## config.mk

```make
export PLATFORM = asap7
export DESIGN_NAME = wb_regfile_206
export DESIGN_NICKNAME = d
export VERILOG_FILES = /design/src/rtl/wb_regfile_206.sv
export SDC_FILE = /design/constraint.sdc
export NUM_CORES = 2
export LEC_CHECK = 0
export ABC_AREA = 1
export BUFFER_PORTS_ARGS = -buffer_cell BUFx2_ASAP7_75t_R
export CORE_ASPECT_RATIO = 0.6
export CORE_MARGIN = 1.5
export CORE_UTILIZATION = 50
export CORNER = WC
export DETAILED_ROUTE_END_ITERATION = 16
export GPL_TIMING_DRIVEN = 0
export PLACE_DENSITY = 0.71
export SETUP_SLACK_MARGIN = 50.0
export SLEW_MARGIN = 20
export SYNTH_ARGS = -nofsm -noshare
export SYNTH_HDL_FRONTEND = slang
export SYNTH_SLANG_ARGS = --single-unit
```

## constraint.sdc

```tcl
# times in ps, capacitances in fF
create_clock -name clk -period 782 [get_ports clk]
set_input_delay 156.4 -clock clk [delete_from_list [all_inputs] [get_ports clk]]
set_output_delay 156.4 -clock clk [all_outputs]
set_load 1 [all_outputs]
```

## src/rtl/wb_regfile_206.sv

```systemverilog
// ----------------------------------------------------------------------------
// wb_regfile_206
//   Write-back stage plus architectural register file of the 5-stage pipeline.
//   Picks the write-back value from the MEM/WB register outputs, commits it to
//   a REG_NUM x DATA_W register file, serves the two ID-stage read ports (with
//   same-cycle write-to-read bypass) and counts retired register writes.
//
// Ports
//   clk, rst_n       clock (rising edge), asynchronous active-low reset
//   ALU_ans_Wr       ALU result from MEM/WB
//   Mem_Data_Wr      load data from MEM/WB
//   PC_Addr_Wr       address of the instruction in WB
//   Reg_Target_Wr    destination register index
//   MemToReg_Wr      select load data
//   RegWr_Wr         register write enable
//   Rtype_L_Wr       jalr: write link value to Reg_Target_Wr
//   Jal_Wr           jal: write link value to LINK_REG
//   Ra_Addr, Rb_Addr read port indices
//   busA, busB       read data
//   Wb_Data, Wb_Reg, Wb_En  effective write (combinational, for forwarding)
//   Retire_Cnt       count of committed register writes (wraps)
// ----------------------------------------------------------------------------
module wb_regfile_206 #(
    parameter int unsigned DATA_W      = 32,
    parameter int unsigned REG_NUM     = 32,
    parameter int unsigned LINK_REG    = 31,
    parameter int unsigned LINK_OFFSET = 4,
    localparam int unsigned IdxW       = $clog2(REG_NUM)
) (
    input  logic              clk,
    input  logic              rst_n,
    input  logic [DATA_W-1:0] ALU_ans_Wr,
    input  logic [DATA_W-1:0] Mem_Data_Wr,
    input  logic [DATA_W-1:0] PC_Addr_Wr,
    input  logic [IdxW-1:0]   Reg_Target_Wr,
    input  logic              MemToReg_Wr,
    input  logic              RegWr_Wr,
    input  logic              Rtype_L_Wr,
    input  logic              Jal_Wr,
    input  logic [IdxW-1:0]   Ra_Addr,
    input  logic [IdxW-1:0]   Rb_Addr,
    output logic [DATA_W-1:0] busA,
    output logic [DATA_W-1:0] busB,
    output logic [DATA_W-1:0] Wb_Data,
    output logic [IdxW-1:0]   Wb_Reg,
    output logic              Wb_En,
    output logic [31:0]       Retire_Cnt
);

    logic [DATA_W-1:0] regs_q [REG_NUM];
    logic [DATA_W-1:0] link_val;
    logic [31:0]       retire_cnt_q;
    logic [31:0]       retire_cnt_d;
    logic              bypass_en;

    assign link_val = PC_Addr_Wr + DATA_W'(LINK_OFFSET);

    // Fixed priority: Jal > Rtype_L > MemToReg > ALU.
    always_comb begin
        Wb_Data = ALU_ans_Wr;
        if (Jal_Wr || Rtype_L_Wr) begin
            Wb_Data = link_val;
        end else if (MemToReg_Wr) begin
            Wb_Data = Mem_Data_Wr;
        end
    end

    always_comb begin
        Wb_Reg = Jal_Wr ? IdxW'(LINK_REG) : Reg_Target_Wr;
        Wb_En  = (RegWr_Wr | Jal_Wr) & (Wb_Reg != '0);
    end

    // Bypass only outside reset so that X on the controls cannot leak onto the buses.
    assign bypass_en = rst_n & Wb_En;

    always_comb begin
        busA = '0;
        busB = '0;
        if (rst_n) begin
            if (Ra_Addr == '0) begin
                busA = '0;
            end else if (bypass_en && (Ra_Addr == Wb_Reg)) begin
                busA = Wb_Data;
            end else begin
                busA = regs_q[Ra_Addr];
            end
            if (Rb_Addr == '0) begin
                busB = '0;
            end else if (bypass_en && (Rb_Addr == Wb_Reg)) begin
                busB = Wb_Data;
            end else begin
                busB = regs_q[Rb_Addr];
            end
        end
    end

    // Wb_En already excludes index 0, so entry 0 stays at its reset value.
    always_ff @(posedge clk or negedge rst_n) begin
        if (!rst_n) begin
            for (int i = 0; i < int'(REG_NUM); i++) begin
                regs_q[i] <= '0;
            end
        end else if (Wb_En) begin
            regs_q[Wb_Reg] <= Wb_Data;
        end
    end

    assign retire_cnt_d = retire_cnt_q + {31'b0, Wb_En};

    always_ff @(posedge clk or negedge rst_n) begin
        if (!rst_n) begin
            retire_cnt_q <= '0;
        end else begin
            retire_cnt_q <= retire_cnt_d;
        end
    end

    assign Retire_Cnt = retire_cnt_q;

endmodule

```

* Word level (Yosys, flattened, before mapping) *
Cells that the tools add are included.

cells by class
  mux-type cells = 18
  reductions and logical operators = 7
  equal/unequal tests = 2
  $add $sub $neg = 2
  order comparisons = 4
  bitwise operators = 6

operator list
  kind                                                        number
  bitwise mux 1024 bit                                        1
  2-to-1 mux 32 bit                                           13
  binary-select mux 32 bit (select 5 bit)                     2
  demux 32 bit (select 5 bit)                                 1
  adder 32 x 1 -> 32 bit                                      1
  adder 32 x 3 -> 32 bit, second input constant               1
  >= comparator 6 bit, second input constant                  3
  NOT 5 -> 6 bit                                              3
  == test 5 bit                                               2
  zero test 5 bit                                             2
  less-than comparator 6 x 1 -> 1 bit, second input constant  1
  2-to-1 mux 5 bit                                            1
  nonzero test 5 bit                                          1
  logical AND 1 bit                                           3
  AND 1 bit                                                   2
  logical OR 1 bit                                            1
  bitwise OR 1 bit                                            1

storage, ports and cells
  output and inout bits = 134
  register bits = 1056

* Longest topological paths before layout *
  word-level depth = 8
  depth in mapped cells = 12
  depth with buffers taken out = 10

* Least setup slack after synthesis *
No wires, ideal clock.

  kind = input-to-output
  start point = input port Jal_Wr
  end point = output port busA[10]
  required time = 625.6 ps
  path buffers = 2
  data arrival time = 536.9 ps
  slack = 88.7 ps
  stages on the path = 9
  cell sequence = BUFx6f -> OR3x1 -> OAI21x1 -> NOR2x2 -> NAND2x2 -> INVx2 -> BUFx3 -> AO21x1 -> AOI21x1

on the way
  word-level cells in the longest chain between the ends = 8
  elaborated cells on any way between the ends = 12
  classes of those cells = eq/ne: 1; mux: 5; bitwise: 3; reduce/logical: 3

ends and longest elaborated chain
  item                   line  text
  start, declared        39    input logic Jal_Wr,
  2-to-1 mux 5 bit       69    Wb_Reg = Jal_Wr ? IdxW'(LINK_REG) : Reg_Target_Wr;
  nonzero test 5 bit     70    Wb_En = (RegWr_Wr | Jal_Wr) & (Wb_Reg != '0);
  AND 1 bit              70
  AND 1 bit              74    assign bypass_en = rst_n & Wb_En;
  logical AND 1 bit      82    end else if (bypass_en && (Ra_Addr == Wb_Reg)) begin
  2-to-1 mux 32 bit (*)  82
  2-to-1 mux 32 bit (*)  80    if (Ra_Addr == '0) begin
  2-to-1 mux 32 bit (*)  79    if (rst_n) begin
  end, declared          42    output logic [DATA_W-1:0] busA,

Every way passes the cells marked *; elsewhere a longest branch is shown, timed or not.

* Final worst setup path *
  start point = input port Ra_Addr[1]
  end point = output port busA[26]

on the way
  word-level cells in the longest chain between the ends = 7
  elaborated cells on any way between the ends = 10
  classes of those cells = eq/ne: 1; mux: 6; bitwise: 1; reduce/logical: 2

ends and longest elaborated chain
  item                                                   line  text
  start, declared                                        40    input logic [IdxW-1:0] Ra_Addr,
  NOT 5 -> 6 bit (not written as such)                   85    busA = regs_q[Ra_Addr];
  binary-select mux 32 bit (select 5 bit)                85
  2-to-1 mux 32 bit (not written as such) (2 in series)  85
  2-to-1 mux 32 bit                                      82
  2-to-1 mux 32 bit (*)                                  80
  2-to-1 mux 32 bit (*)                                  79

Every way passes the cells marked *; elsewhere a longest branch is shown, timed or not. The select of a mux whose other input is x is not followed.

==> impl_metrics.tcl <==
set metrics [dict create \
    cts.path.max_buffers 3 \
    io_buffers 243 \
    synth_area_mm2 0.00103 \
    outcome "finished, violations left" \
    async_flop_share 1.00 \
    num_antenna_cells 0 \
    area_delta_synth_final_pct 16.0 \
    synth_common_cells "AO21x1 (1,600), NOR2x1 (1,131), DFFASRHQNx1 (1,024)" \
    clk_latency_ps 143 \
    grt_pass1_vias 75400 \
    gp_congestion 0.763 \
    rows 129 \
    synth-seq-area-share 0.376 \
    synth_top_cell_by_area "DFFASRHQNx1" \
    rsz0062_at_grt "yes" \
    cp.required_ps 626 \
    path_cells "BUFx4f -> BUFx3 -> BUFx2 -> OR3x1 -> AOI21x1 -> NAND2x1 -> AOI21x1 -> OAI21x1 -> AOI21x1 -> BUFx3" \
    via_per_inst 9.77 \
    dieArea_mm2 0.00235 \
    grt_use_total 0.238 \
    path_clk_slew_ps 25 \
    ys.flop_type "DFFASRHQNx1" \
    place_hpwl_um 37300 \
    syn_area_per_cell_um2 0.128 \
    crit_start "Ra_Addr[1]" \
    period_share 1.04 \
    synth_top_area_frac 0.376 \
    use_m3 0.366 \
    die_x_um 61.6 \
    violations "setup timing" \
    num_vias 98200 \
    synth.distinct_cells 43 \
    pre_cts_slack_ps -294 \
    slowest_stage "BUFx2" \
    multiInputGateArea_um2 562 \
    critPathMaxStageDelay_ps 102 \
    synthTopCellsByArea "DFFASRHQNx1 (38%), AO21x1 (14%), AOI21x1 (9.6%)" \
    finalHoldViolCount 0 \
    start_util 0.505 \
    startpoint_type "input pin" \
    relSlewSlack 0.287 \
    cts_tree "built" \
    cts.root.buffer_cell "BUFx16f" \
    drc 0 \
    fillCellCount 10600 \
    top_level_ports 251 \
    cap_violations 0 \
    seqCellArea_um2 388 \
    drive_gt1_frac 0.225 \
    min_period_ps 811 \
    whs_ps 21.0 \
    crit_path_end_kind "output port" \
    fin_ws_ps -28.5 \
    grt-ovfl-total 0 \
    grt_pass1_wl_um 62600 \
    gr-max-usage-layer "M2" \
    synth-warning-count 1 \
    ys_ff_latch 1024 \
    synth_most_common_cell "AO21x1" \
    critPathKind "input pin to output port" \
    numCtsBuffers 55 \
    routed_wl_um 49100 \
    clkSinkCount 1024 \
    core_mm2 0.00204 \
    drt_iter0_markers 3306 \
    drtAntennaViolNets 0 \
    cp_common_cell "AOI21x1" \
    h-tree-depth 2 \
    crit_arrival_ps 654 \
    wire_per_inst_um 4.89 \
    skew_ps 9.45 \
    synthCells 8037 \
    grt_max_degree 63 \
    worstReg2RegStart "Retire_Cnt[10]" \
    p_leak_nw 12000 \
    hold_path_class "input pin to asynchronous set/reset pin" \
    cp_max_fo 10 \
    peakVddDrop_mv 2.73 \
    num-nets-final 9727 \
    drt-pass1-iter-count 6 \
    max_freq_mhz 1230 \
    p_per_area_mw_per_mm2 3490 \
    tightest_slew_ps 228 \
    setup_violations 44 \
    die_y_um 38.2 \
    m2_usage 0.474 \
    grtUsagem4 0.271 \
    drv_slew 0 \
]
==> stage by stage <==
stage	cells	total power [mW]	TNS [ps]	area [µm²]	utilization
after floorplan	9060	2.63	0	1080	-
after global placement	9692	2.99	-3128090	1110	0.542
after detailed placement	9713	2.96	-18323	1110	0.546
after CTS	9919	4.05	0	1180	0.576
after global routing	10000	4.21	-167	1200	0.586
final	10000	4.17	-431	1200	0.586
==> area by class of cell <==
class / count / share of cell area
tap: 389 / 0.00948
timing repair inverter: 1 / 0.0000731
inverter: 651 / 0.0250
timing repair buffer: 492 / 0.0433
clock buffer: 75 / 0.0221
buffer: 726 / 0.0658
tie: 1024 / 0.0374
sequential: 1024 / 0.325
multi-input combinational: 5635 / 0.470
clock inverter: 27 / 0.00243
==> path summary, 6_finish.rpt <==
check                                  to  slack (ps)  cells after the start
max                              busA[26]         -29                     10
min                           regs_q[920]          21                      1
max reg2reg                Retire_Cnt[16]         348                      6
min reg2reg                   regs_q[798]         103                      2
max in group asynchronous     regs_q[177]          63                     12
min in group clk              regs_q[798]         103                      2
==> worst max-delay path, delay by kind of cell <==
kind | cells | cell delay [ps]
buf+inv | 4 | 247
compound gates | 4 | 120
simple gates | 2 | 103
==> routing by layer <==
metal / up-vias / wire [µm]
M5: 882 / 2670
M7: - / 12
M2: 51200 / 12400
M3: 14500 / 17900
M1: 28800 / -
M4: 2825 / 14400
M6: 23 / 1670
==> report_power, final <==
part | internal [mW] | switching [mW]
Combinational | 0.630 | 0.812
Sequential | 1.39 | 0.240
Clock | 0.610 | 0.474
Total | 2.63 | 1.53
==> registers in the layout, summed over array words and instances (netlist names) <==
register,flops
regs_q,992
Retire_Cnt,32
==> cells in the final DEF (no fill, tap or decap), drive strengths merged, types with 33 or more instances in the layout <==
cell type	synthesis	final
AO21	1614	1614
AND3	74	74
OR3	73	73
AOI221	44	44
XOR2	41	41
INV	651	677
OA21	347	347
NAND3	41	41
NOR2	1136	1137
OAI21	477	477
AOI21	849	849
NAND2	463	463
AND2	309	309
AOI211	36	36
TIEHI	1	1024
NOR3	33	33
BUF	727	1293
DFFASRHQN	1024	1024
==> kinds of logic after synthesis <==
kind of cell,Yosys count,synth area share
xor+xnor,43,0.00669
flops,1024,0.376
other cells,1,0.0000424
compound gates,3418,0.343
buf+inv,1378,0.0829
simple gates,2173,0.191
==> what timing repair did <==
action                     CTS  global route
pin swaps                   61            95
setup buffers               80           119
gates resized for setup    855           287
setup endpoints to repair   95           136
hold buffers                 0             0
gates cloned                25             6
(Power assumes the default switching activity.)
